### src/rtl/multi_debouncer.sv
// multi_debouncer: CHANNELS independent debouncers. Each channel changes its
// registered output only after STABLE_CYCLES consecutive samples that differ
// from it. Each change raises a one-cycle rise or fall pulse.
// Optional macro DEBOUNCE_SYNC_EN inserts a 2-flop synchronizer on every
// input bit. This adds 2 cycles of latency and delays the initial capture to
// the 3rd edge after reset.
// Reset is synchronous and active-high on port reset.
module multi_debouncer #(
  parameter int CHANNELS      = 4,
  parameter int CNT_W         = 4,
  parameter int STABLE_CYCLES = 3
) (
  input  logic                clk,
  input  logic                reset,
  input  logic [CHANNELS-1:0] sig_in,
  output logic [CHANNELS-1:0] sig_out,
  output logic [CHANNELS-1:0] rise,
  output logic [CHANNELS-1:0] fall,
  output logic                busy
);

  typedef enum logic [1:0] {
    ST_INIT,
    ST_STABLE,
    ST_COUNTING
  } state_t;

  // The counter value reached just before the final confirming sample.
  localparam logic [CNT_W-1:0] CNT_LAST = CNT_W'(STABLE_CYCLES - 1);
  // With a one-sample threshold there is nothing to count.
  localparam bit SINGLE_SAMPLE = (STABLE_CYCLES == 1);

  state_t              state_q [CHANNELS];
  state_t              state_d [CHANNELS];
  logic [CNT_W-1:0]    cnt_q   [CHANNELS];
  logic [CNT_W-1:0]    cnt_d   [CHANNELS];
  logic [CHANNELS-1:0] out_d;
  logic [CHANNELS-1:0] rise_d;
  logic [CHANNELS-1:0] fall_d;
  logic [CHANNELS-1:0] sample;
  logic                capture_en;

`ifdef DEBOUNCE_SYNC_EN
  logic [CHANNELS-1:0] sync1_q;
  logic [CHANNELS-1:0] sync2_q;
  logic [1:0]          warm_q;

  // Two-flop synchronizer, plus a warm-up count that holds INIT until valid data leaves the synchronizer.
  always_ff @(posedge clk) begin
    if (reset) begin
      sync1_q <= '0;
      sync2_q <= '0;
      warm_q  <= '0;
    end else begin
      sync1_q <= sig_in;
      sync2_q <= sync1_q;
      if (warm_q != 2'd2) warm_q <= warm_q + 2'd1;
    end
  end

  assign sample     = sync2_q;
  assign capture_en = (warm_q == 2'd2);
`else
  assign sample     = sig_in;
  assign capture_en = 1'b1;
`endif

  // Per-channel next-state, counter, output level and edge pulses.
  always_comb begin
    // NOTE: every signal driven here gets a default first, so no path leaves
    // a value unassigned and no latch is inferred.
    out_d  = sig_out;
    rise_d = '0;
    fall_d = '0;
    for (int i = 0; i < CHANNELS; i++) begin
      state_d[i] = state_q[i];
      cnt_d[i]   = cnt_q[i];
      unique case (state_q[i])
        ST_INIT: begin
          if (capture_en) begin
            out_d[i]   = sample[i];
            cnt_d[i]   = '0;
            state_d[i] = ST_STABLE;
          end
        end
        ST_STABLE: begin
          cnt_d[i] = '0;
          if (sample[i] != sig_out[i]) begin
            if (SINGLE_SAMPLE) begin
              out_d[i]  = sample[i];
              rise_d[i] = sample[i];
              fall_d[i] = ~sample[i];
            end else begin
              cnt_d[i]   = CNT_W'(1);
              state_d[i] = ST_COUNTING;
            end
          end
        end
        ST_COUNTING: begin
          if (sample[i] == sig_out[i]) begin
            cnt_d[i]   = '0;
            state_d[i] = ST_STABLE;
          end else if (cnt_q[i] == CNT_LAST) begin
            out_d[i]   = sample[i];
            rise_d[i]  = sample[i];
            fall_d[i]  = ~sample[i];
            cnt_d[i]   = '0;
            state_d[i] = ST_STABLE;
          end else begin
            cnt_d[i] = cnt_q[i] + CNT_W'(1);
          end
        end
        default: begin
          cnt_d[i]   = '0;
          state_d[i] = ST_INIT;
        end
      endcase
    end
  end

  // State, counter and output registers; reset discards any count in progress.
  always_ff @(posedge clk) begin
    // NOTE: sequential state uses non-blocking assignments, so every register
    // samples pre-edge values regardless of statement order.
    if (reset) begin
      for (int i = 0; i < CHANNELS; i++) begin
        state_q[i] <= ST_INIT;
        cnt_q[i]   <= '0;
      end
      sig_out <= '0;
      rise    <= '0;
      fall    <= '0;
    end else begin
      for (int i = 0; i < CHANNELS; i++) begin
        state_q[i] <= state_d[i];
        cnt_q[i]   <= cnt_d[i];
      end
      sig_out <= out_d;
      rise    <= rise_d;
      fall    <= fall_d;
    end
  end

  // busy: any channel part-way through confirming a change.
  always_comb begin
    busy = 1'b0;
    for (int i = 0; i < CHANNELS; i++) begin
      busy = busy | (cnt_q[i] != '0);
    end
  end

endmodule

### config.mk
export PLATFORM = ihp-sg13g2
export DESIGN_NAME = multi_debouncer
export DESIGN_NICKNAME = d
export VERILOG_FILES = /design/src/rtl/multi_debouncer.sv
export SDC_FILE = /design/constraint.sdc
export NUM_CORES = 1
export LEC_CHECK = 0
export BUFFER_PORTS_ARGS = -buffer_cell sg13g2_buf_1
export CAP_MARGIN = 20
export CORE_MARGIN = 35
export CORE_UTILIZATION = 57
export DETAILED_ROUTE_END_ITERATION = 6
export GPL_TIMING_DRIVEN = 0
export PLACE_DENSITY = 0.8
export SLEW_MARGIN = 20
export SYNTH_ARGS = -nofsm -noshare
export SYNTH_HDL_FRONTEND = slang
export SYNTH_SLANG_ARGS = --single-unit
export TNS_END_PERCENT = 100
### constraint.sdc
create_clock -name clk -period 1.05 [get_ports clk]
set_input_delay 0.315 -clock clk [delete_from_list [all_inputs] [get_ports clk]]
set_output_delay 0.315 -clock clk [all_outputs]
set_load 0.01 [all_outputs]
; ---- After elaboration in Yosys (flattened, before gate mapping)
; Memory sizes are Yosys's and may differ from the RTL's.
; Cells that the tools add are included.
[totals]
regBits = 12
word_cells = 144
memories = 2
rom_bits = 0
out_inout_bits = 13
latch_bits = 0
mem_bits_rw = 24
[mem_list]
columns = name, depth, width, read_ports, rd_ports_with_merged_regs, write_ports, line_no
row1 = cnt_q, 4, 4, 4, 0, 4, 35  ; logic [CNT_W-1:0] cnt_q [CHANNELS];
row2 = state_q, 4, 2, 4, 0, 4, 33  ; state_t state_q [CHANNELS];
[op_classes]
add_sub_neg = 4
bitwise_logic = 23
div_mod_pow = 0
muxes = 55
mul = 0
shift = 0
order_cmp = 0
n_reduce_logical = 20
n_eq_ne = 28
[op_table]
columns = cell, n
row1 = $mux W4, 12
row2 = $mux W2, 16
row3 = $pmux W4 S2, 4
row4 = $pmux W2 S3, 4
row5 = $add A4 B1 Y4 const B, 4
row6 = $eq A4 B2 Y1 const B, 4
row7 = $ne A2 B2 Y1 const B, 8
row8 = $reduce_bool A4 Y1, 4
row9 = $reduce_or A4 Y1, 4
row10 = $mux W1, 15
row11 = $not A1 Y1, 12
row12 = $reduce_and A3 Y1, 4
row13 = $or A1 B1 Y1, 11
row14 = $eq A2 B1 Y1 const B, 4
row15 = $eq A2 B2 Y1 const B, 4
row16 = $logic_not A2 Y1, 4
row17 = $pmux W1 S2, 4
row18 = $reduce_bool A2 Y1, 4
row19 = $eq A1 B1 Y1, 4
row20 = $ne A1 B1 Y1, 4

; ---- Longest topological paths before layout
; Gate-level depths: netlist of run 1.
; An unclocked memory read counts as a cell.
[depth]
depth_word = 6
ltp_mapped = 5
depth_no_buf = 4

; ---- Worst setup path after synthesis of run 1
; No wires, ideal clock.
[synth_timing]
path_kind = reg-to-output
start = memory cnt_q[3][2]
end = output port busy
path_slack_ns = 0.088
arrival_time_ns = 0.647
n_path_buf = 0
stages_incl_launch_ff = 4
cell_sequence = dfrbpq_1 > or4_1 > nor4_1 > nand4_1
[synth_lines]
columns = item, line_no
row1 = start: declaration, 35
row2 = end: declaration, 19  ; output logic busy

==> results of run 1 <==
## flip-flops by register name, summed over array words and instances (netlist names)
register and count:
state_q 8, fall 4, rise 4, sig_out 4
cnt_q 16
## per-layer routing
metal	share of wire (%)	GRT usage (%)
Metal4	4.1	0.111
Metal2	57	9.62
Metal3	39	5.37
Metal5	0	0
## metrics by stage
stage	power (mW)	setup WS [ns]	setup TNS (ns)	util [%]	cell area (um2)
floorplan	2.11	0.0876	0	-	3300
global placement	2.15	-0.0680	-0.346	69.0	3430
detailed placement	2.17	-0.181	-2.28	69.2	3430
CTS	2.81	-0.279	-0.279	72.7	3610
global route	2.89	-0.337	-0.375	73.1	3630
finish	2.78	-0.277	-0.277	73.1	3630
## cell usage after synthesis (2+ instances only)
library cell and n:
xor2_1 11, inv_1 11, nand3_1 10, dfrbpq_1 36, nor3_1 11, nand2b_1 4, nand3b_1 5, nand4_1 2
nand2_1 18, or4_1 2, nor2b_1 2, nor2_1 14, nor3_2 2, a21o_1 3, xnor2_1 2, o21ai_1 6
nor4_1 2, a21oi_1 17, or2_1 2, a221oi_1 3
## cell families after synthesis
group | share of synthesized area, %
mux | 0.595
flops | 57.9
other cells | 0.238
simple gates | 22.9
xor+xnor | 6.19
compound gates | 9.52
buf+inv | 2.68
## worst reg2reg max path: stages (launching register included)
cell and delay [ns]:
dfrbpq_1 0.23, nor3_2 0.16, nand2_1 0.18, a21o_1 0.16, a221oi_1 0.13
## final cells by class
class | instances | area (um2) | share of cell area (%)
Sequential cell | 36 | 1770 | 48.8
Multi-Input combinational cell | 120 | 1210 | 33.4
Tie cell | 36 | 261 | 7.20
Timing Repair Buffer | 20 | 147 | 4.05
Clock buffer | 9 | 131 | 3.60
Inverter | 12 | 70.8 | 1.95
Clock inverter | 4 | 21.8 | 0.600
Buffer | 1 | 14.5 | 0.400
## power groups by stage
stage | logic (mW) | clock network, mW | registers [mW]
after detailed placement | 0.185 | 0 | 1.98
after global routing | 0.217 | 0.704 | 1.97
final | 0.193 | 0.624 | 1.97
after global placement | 0.174 | 0 | 1.98
after floorplan | 0.131 | 0 | 1.98
after CTS | 0.190 | 0.651 | 1.96
## worst min-delay path by stage
stage                               end           from  cells after the start  slack, ns
after floorplan           state_q[0][0]  state_q[0][1]                      1       0.26
after global placement    state_q[0][0]  state_q[0][1]                      1       0.28
after detailed placement  state_q[0][0]  state_q[0][1]                      1       0.29
after CTS                    sig_out[1]          reset                      2       0.22
after global routing         sig_out[1]          reset                      2       0.21
final                        sig_out[1]          reset                      2       0.23
## timing repair
action / in CTS / in global routing
gates resized for setup: 6 / 2
setup endpoints to repair: 1 / 3
pin swaps: 0 / 1
setup buffers: 0 / 2
==> flow_metrics.tcl, run 1 <==
set metrics [dict create \
    status "complete, but fails checks" \
    violations "negative setup slack" \
    initial_core_util_pct 61.4 \
    cp-endpoint "busy" \
    drv_fanout 0 \
    routed_wl_mm 5.24 \
    path_clk_slew_ns 0.04 \
    drc 0 \
    seq_area_frac_synth_pct 57.9 \
    crit_slowest_cell "or4_1" \
    clockBufferDepth 2 \
    layoutNonFillerInstCount 238 \
    slew_headroom_pct 91.7 \
    crit_arrival_ns 1.01 \
    finalHoldViolCount 0 \
    drive_above_1_share_pct 8.40 \
    syn_inst 170 \
    grt_pass1_wl_mm 8.26 \
    intPower_mw 2.33 \
    grt_overflow_total 0 \
    drt_iter0_markers 125 \
    mostFrequentLayoutCell "tiehi" \
    dr_wl_metal3_mm 2.04 \
    nFillCells 215 \
    layout_common_cells "36 x tiehi, 32 x dfrbpq_1, 19 x buf_1" \
    drt-metal2-wl_mm 2.98 \
    postLayoutSetupSlackWorst_ns -0.277 \
    routabilityCongestion 0.492 \
    skew_ns 0.00507 \
    fin_crit_ns 1.33 \
    io_pins 19 \
    num_vias 1372 \
    combPwrFrac_pct 6.9 \
    startpoint "cnt_q[2][1]" \
    syn_area_per_cell_um2 17.9 \
    area_growth_syn_to_layout_pct 19.1 \
    clk_latency_ns 0.22 \
    drt-pass1-iter-count 4 \
    powerDensity_mw_per_mm2 767 \
    rr_endpoint "state_q[0][0]" \
    grtUsageTotal_pct 3.65 \
    port_buffers 17 \
    ant_nets 0 \
    synth_top_area_cell "dfrbpq_1" \
    cts_buffers 9 \
    crit_family "simple AND/OR/NAND/NOR gates" \
    yosysTopAreaCellShare_pct 57.9 \
    wl_metal4_um 214 \
    vias_per_cell 5.76 \
    cpPeakStageDelay_ns 0.23 \
    core-area_mm2 0.00496 \
    post-dp-hpwl_mm 4.12 \
    grt_pass1_vias 1354 \
    synth_seq_cells 36 \
    setup-violations-final 1 \
    wl_per_cell_um 22.0 \
    cap_violations 0 \
    hold_buffers 0 \
    cts.sink_count 36 \
    leakage_nw 102 \
    rows 18 \
    die_h_um 143 \
    dieArea_mm2 0.0205 \
    antenna_cells 0 \
    worstHoldPathType "in2reg" \
    start_kind "register" \
    chipWidth_um 143 \
    crit_chain "or4_1, nor4_2, nand4_1, buf_2" \
    reg2regPathDepth 4 \
    synthFlopType "dfrbpq_1" \
    p_switching_uw 458 \
    slew_viol_final 0 \
    n_tap_cell 0 \
    pwr-share-seq_pct 70.7 \
    fin_crit_sh_pct 126 \
    dp.cells 223 \
    regToRegStartpoint "cnt_q[0][0]" \
    fmax_ghz 0.753 \
    hold_ws_ns 0.228 \
    crit_cells 4 \
    switching_share_pct 16.4 \
    synth.distinct_cells 27 \
    cts_tree "built" \
    antenna_found_initial 0 \
    pwr-share-clk_pct 22.4 \
    synth_area_mm2 0.00305 \
    grt_max_degree 9 \
    cts_root_buf "buf_4" \
    rsz0062_at_grt "yes" \
    ctsHtreeMaxLevel 3 \
    synth_area_leaders "dfrbpq_1 58%, xor2_1 5.2%, a21oi_1 5.1%" \
    critPathKind "reg2out" \
    end_kind "primary output" \
    worst_pin_slew_ns 0.209 \
    path_max_fanout 4 \
    reg2reg_slack_ns 0.06 \
    crit_buf_inv 1 \
    peakVddDrop_uv 5720 \
    yosysWarnings 1 \
    nets 242 \
    crit_required_ns 0.73 \
]
No activity file was read; power rests on OpenSTA's default activity.
==> inputs of run 2 (changes only) <==
--- a/config.mk
+++ b/config.mk
@@ -5,13 +5,13 @@
 export SDC_FILE = /design/constraint.sdc
 export NUM_CORES = 1
 export LEC_CHECK = 0
-export BUFFER_PORTS_ARGS = -buffer_cell sg13g2_buf_1
 export CAP_MARGIN = 20
 export CORE_MARGIN = 35
-export CORE_UTILIZATION = 57
+export CORE_UTILIZATION = 58
 export DETAILED_ROUTE_END_ITERATION = 6
+export DONT_BUFFER_PORTS = 1
 export GPL_TIMING_DRIVEN = 0
-export PLACE_DENSITY = 0.8
+export PLACE_DENSITY = 0.77
 export SLEW_MARGIN = 20
 export SYNTH_ARGS = -nofsm -noshare
 export SYNTH_HDL_FRONTEND = slang
==> flow_metrics.tcl, run 2 (synthesis results as in run 1) <==
set metrics [dict create \
    finalHoldViolCount 0 \
    routed_wl_mm 4.78 \
    worst_pin_slew_ns 0.232 \
    postLayoutSetupSlackWorst_ns -0.231 \
    wl_per_cell_um 21.2 \
    cts_root_buf "buf_4" \
    violations "negative setup slack" \
    grt_pass1_wl_mm 7.41 \
    crit_arrival_ns 0.97 \
    port_buffers 0 \
    leakage_nw 99.4 \
    reg_top3 "cnt_q x16, state_q x8" \
    vias_per_cell 5.74 \
    cts_buffers 9 \
    grtUsageTotal_pct 3.32 \
    fin_crit_sh_pct 122 \
    antenna_cells 0 \
    drt-pass1-iter-count 4 \
    grt_overflow_total 0 \
    cts.sink_count 36 \
    n_tap_cell 0 \
    fmax_ghz 0.781 \
    largest_reg_flops 16 \
    grt_max_degree 9 \
    startpoint "cnt_q[3][3]" \
    layout_common_cells "36 x tiehi, 32 x dfrbpq_1, 18 x nand2_1" \
    min_from "sig_in[1]" \
    regMostFlops "cnt_q" \
    drt_iter0_markers 113 \
    status "complete, but fails checks" \
    worstHoldPathType "in2reg" \
    regToRegStartpoint "sig_out[2]" \
    drv_fanout 0 \
    drc 0 \
    grt_pass1_vias 1212 \
    clk_latency_ns 0.22 \
    nFillCells 226 \
    slew_viol_final 0 \
    drive_above_1_share_pct 9.33 \
    cts_tree "built" \
    dr_wl_metal3_mm 1.81 \
    antenna_found_initial 0 \
    powerDensity_mw_per_mm2 784 \
    place_ws_ns -0.150 \
    hold_ws_ns 0.155 \
    core-area_mm2 0.00490 \
    num_vias 1291 \
    area_growth_syn_to_layout_pct 16.1 \
    mostFrequentLayoutCell "tiehi" \
    clockBufferDepth 2 \
    nets 229 \
    post-dp-hpwl_mm 3.62 \
    start_kind "register" \
    slew_headroom_pct 90.7 \
    path_max_fanout 3 \
    rsz0062_at_grt "yes" \
    critPathKind "reg2out" \
    ctsHtreeMaxLevel 3 \
    dieArea_mm2 0.0203 \
    die_h_um 142 \
    crit_required_ns 0.73 \
    cap_violations 0 \
    fin_crit_ns 1.28 \
    wl_metal4_um 166 \
    drt-metal2-wl_mm 2.81 \
    rows 18 \
    initial_core_util_pct 62.2 \
    peakVddDrop_uv 3390 \
    total_power_mw 2.77 \
    topRoutingLayerUsed "Metal4" \
    skew_ns 0.00619 \
    end_kind "primary output" \
    ant_nets 0 \
    path_clk_slew_ns 0.04 \
    setup-violations-final 1 \
    routabilityCongestion 0.480 \
    io_pins 19 \
    chipWidth_um 142 \
]
-- run 2: cell count changes in the layout (fill, tap and decap cells not counted) --
cell | before | now
buf_4 | 10 | 11
buf_1 | 19 | 5
inv_4 | 1 | 0
inv_2 | 0 | 1
-- run 2: report_power, final --
group	switching [mW]	internal, mW
sequential	0.0446	1.92
clock	0.309	0.325
combinational	0.103	0.0689
total	0.457	2.32
-- run 2: metal layers --
layer / global-route usage (%) / vias to the layer above
Metal2: 8.94 / 567
Metal3: 4.73 / 39
Metal4: 0.0671 / 0
Metal1: - / 685
Metal5: 0 / -
-- run 2: worst max-delay path, stage by stage, from the launching register on --
cell	delay [ns]
dfrbpq_2	0.20
or4_1	0.22
nor4_2	0.09
nand4_1	0.24
-- run 2: metrics by stage --
step	TNS, ns	utilization [%]	std cells	cell area [um2]
finish	-0.231	72.3	225	3540
global route	-0.339	72.3	225	3540
CTS	-0.269	71.3	220	3490
detailed placement	-1.98	67.6	206	3310
global placement	-0.0622	67.4	205	3300
floorplan	0	-	205	3300
-- run 2: what timing repair did --
item	CTS	global route
pin swaps	1	1
gates cloned	0	0
gates resized for setup	6	0
setup buffers	1	5
hold buffers	0	0
endpoints found under the setup margin	1	6
-- run 2: worst paths after layout --
path	end	slack, ns	cells past startpoint
worst max-delay path	busy	-0.23	3
worst max register to register	cnt_q[2][1]	0.06	5
worst min register to register	state_q[0][0]	0.28	1
worst min-delay path	fall[1]	0.16	1
-- run 2: final cells by class --
cell class	instances	area, um2	share of cell area, %
clock inverters	4	21.8	0.615
plain buffers	1	14.5	0.410
multi-input cells	120	1210	34.3
repair buffers	7	59.9	1.69
inverters	12	67.1	1.90
flip-flops and latches	36	1770	50.0
tie cells	36	261	7.38
clock buffers	9	131	3.69
==> inputs of run 3 (changes only) <==
--- a/config.mk
+++ b/config.mk
@@ -12,6 +12,7 @@
 export DONT_BUFFER_PORTS = 1
 export GPL_TIMING_DRIVEN = 0
 export PLACE_DENSITY = 0.77
+export SKIP_CTS_REPAIR_TIMING = 1
 export SLEW_MARGIN = 20
 export SYNTH_ARGS = -nofsm -noshare
 export SYNTH_HDL_FRONTEND = slang
==> flow_metrics.tcl, run 3 (synthesis results as in run 1) <==
set metrics [dict create \
    cts_root_buf "buf_4" \
    grt_pass1_vias 1200 \
    initial_core_util_pct 62.2 \
    mostFrequentLayoutCell "tiehi" \
    grtUsageTotal_pct 3.26 \
    rsz0062_at_grt "yes" \
    rows 18 \
    vias_per_cell 5.75 \
    path_clk_slew_ns 0.04 \
    fin_crit_sh_pct 121 \
    drv_fanout 0 \
    n_tap_cell 0 \
    leakage_nw 99.6 \
    chipWidth_um 142 \
    clockBufferDepth 2 \
    nets 227 \
    setup-violations-final 1 \
    antenna_found_initial 0 \
    area_growth_syn_to_layout_pct 15.7 \
    routabilityCongestion 0.480 \
    routed_wl_mm 4.77 \
    path_max_fanout 3 \
    drc 0 \
    io_pins 19 \
    fin_crit_ns 1.27 \
    num_vias 1282 \
    seq_area_mm2 0.00177 \
    worst_pin_slew_ns 0.217 \
    fmax_ghz 0.789 \
    reg_top3 "cnt_q x16, state_q x8" \
    port_buffers 0 \
    antenna_cells 0 \
    skew_ns 0.00527 \
    slew_headroom_pct 91.3 \
    start_kind "register" \
    layout_common_cells "36 x tiehi, 32 x dfrbpq_1, 18 x nand2_1" \
    end_kind "primary output" \
    multi_input_area_mm2 0.00121 \
    cts.sink_count 36 \
    grt_pass1_wl_mm 7.26 \
    crit_required_ns 0.73 \
    wl_per_cell_um 21.4 \
    nFillCells 229 \
    largest_reg_flops 16 \
    powerDensity_mw_per_mm2 785 \
    grt_max_degree 9 \
    critPathKind "reg2out" \
    post-dp-hpwl_mm 3.62 \
    ctsHtreeMaxLevel 3 \
    cts_buffers 9 \
    total_power_mw 2.77 \
    ant_nets 0 \
    drt_iter0_markers 140 \
    drt-pass1-iter-count 4 \
    slew_viol_final 0 \
    cts_tree "built" \
    grt_overflow_total 0 \
    status "complete, but fails checks" \
    postLayoutSetupSlackWorst_ns -0.217 \
    setup_tns_ns -0.217 \
    cap_violations 0 \
    drive_above_1_share_pct 9.42 \
    violations "negative setup slack" \
    worstHoldPathType "in2reg" \
    dieArea_mm2 0.0203 \
    crit_arrival_ns 0.95 \
    die_h_um 142 \
    regMostFlops "cnt_q" \
    peakVddDrop_uv 3390 \
    core-area_mm2 0.00490 \
    finalHoldViolCount 0 \
    clk_latency_ns 0.21 \
]
==> run 3: critical path: stages (launching register included) <==
cell and delay (ns):
dfrbpq_2 0.20, or4_1 0.22, nor4_2 0.09, nand4_1 0.23
==> run 3: final cells by class <==
class	count	share of cell area, %
sequential	36	50.2
multi-input combinational	120	34.4
buffer	1	0.412
clock buffer	9	3.71
timing repair buffer	5	1.29
clock inverter	4	0.618
inverter	12	1.90
tie	36	7.41
==> run 3: worst paths after layout <==
check	startpoint	endpoint	slack (ns)	cells after the start
hold / removal	sig_in[1]	fall[1]	0.16	1
hold reg to reg	state_q[0][1]	state_q[0][0]	0.28	1
setup reg to reg	sig_out[2]	cnt_q[2][1]	0.06	5
setup / recovery	cnt_q[3][3]	busy	-0.22	3
==> run 3: routing by layer <==
layer,global-route usage [%],wire [um]
Metal2,8.69,2800
Metal3,4.71,1820
Metal4,0.0671,153
Metal5,0,0
==> run 3: stage by stage <==
stage	instances	utilization [%]	hold WS (ns)	setup slack, ns	cell area (um2)
final	223	72.0	0.157	-0.217	3530
after global routing	223	72.0	0.134	-0.316	3530
after CTS	219	70.7	0.144	-0.315	3460
after detailed placement	206	67.6	0.277	-0.150	3310
after global placement	205	67.4	0.268	-0.0622	3300
after floorplan	205	-	0.259	0.0876	3300
==> run 3: report_power, final <==
part / internal (mW) / switching [mW]
logic: 0.0671 / 0.100
clock network: 0.325 / 0.306
registers: 1.92 / 0.0456
total: 2.32 / 0.452
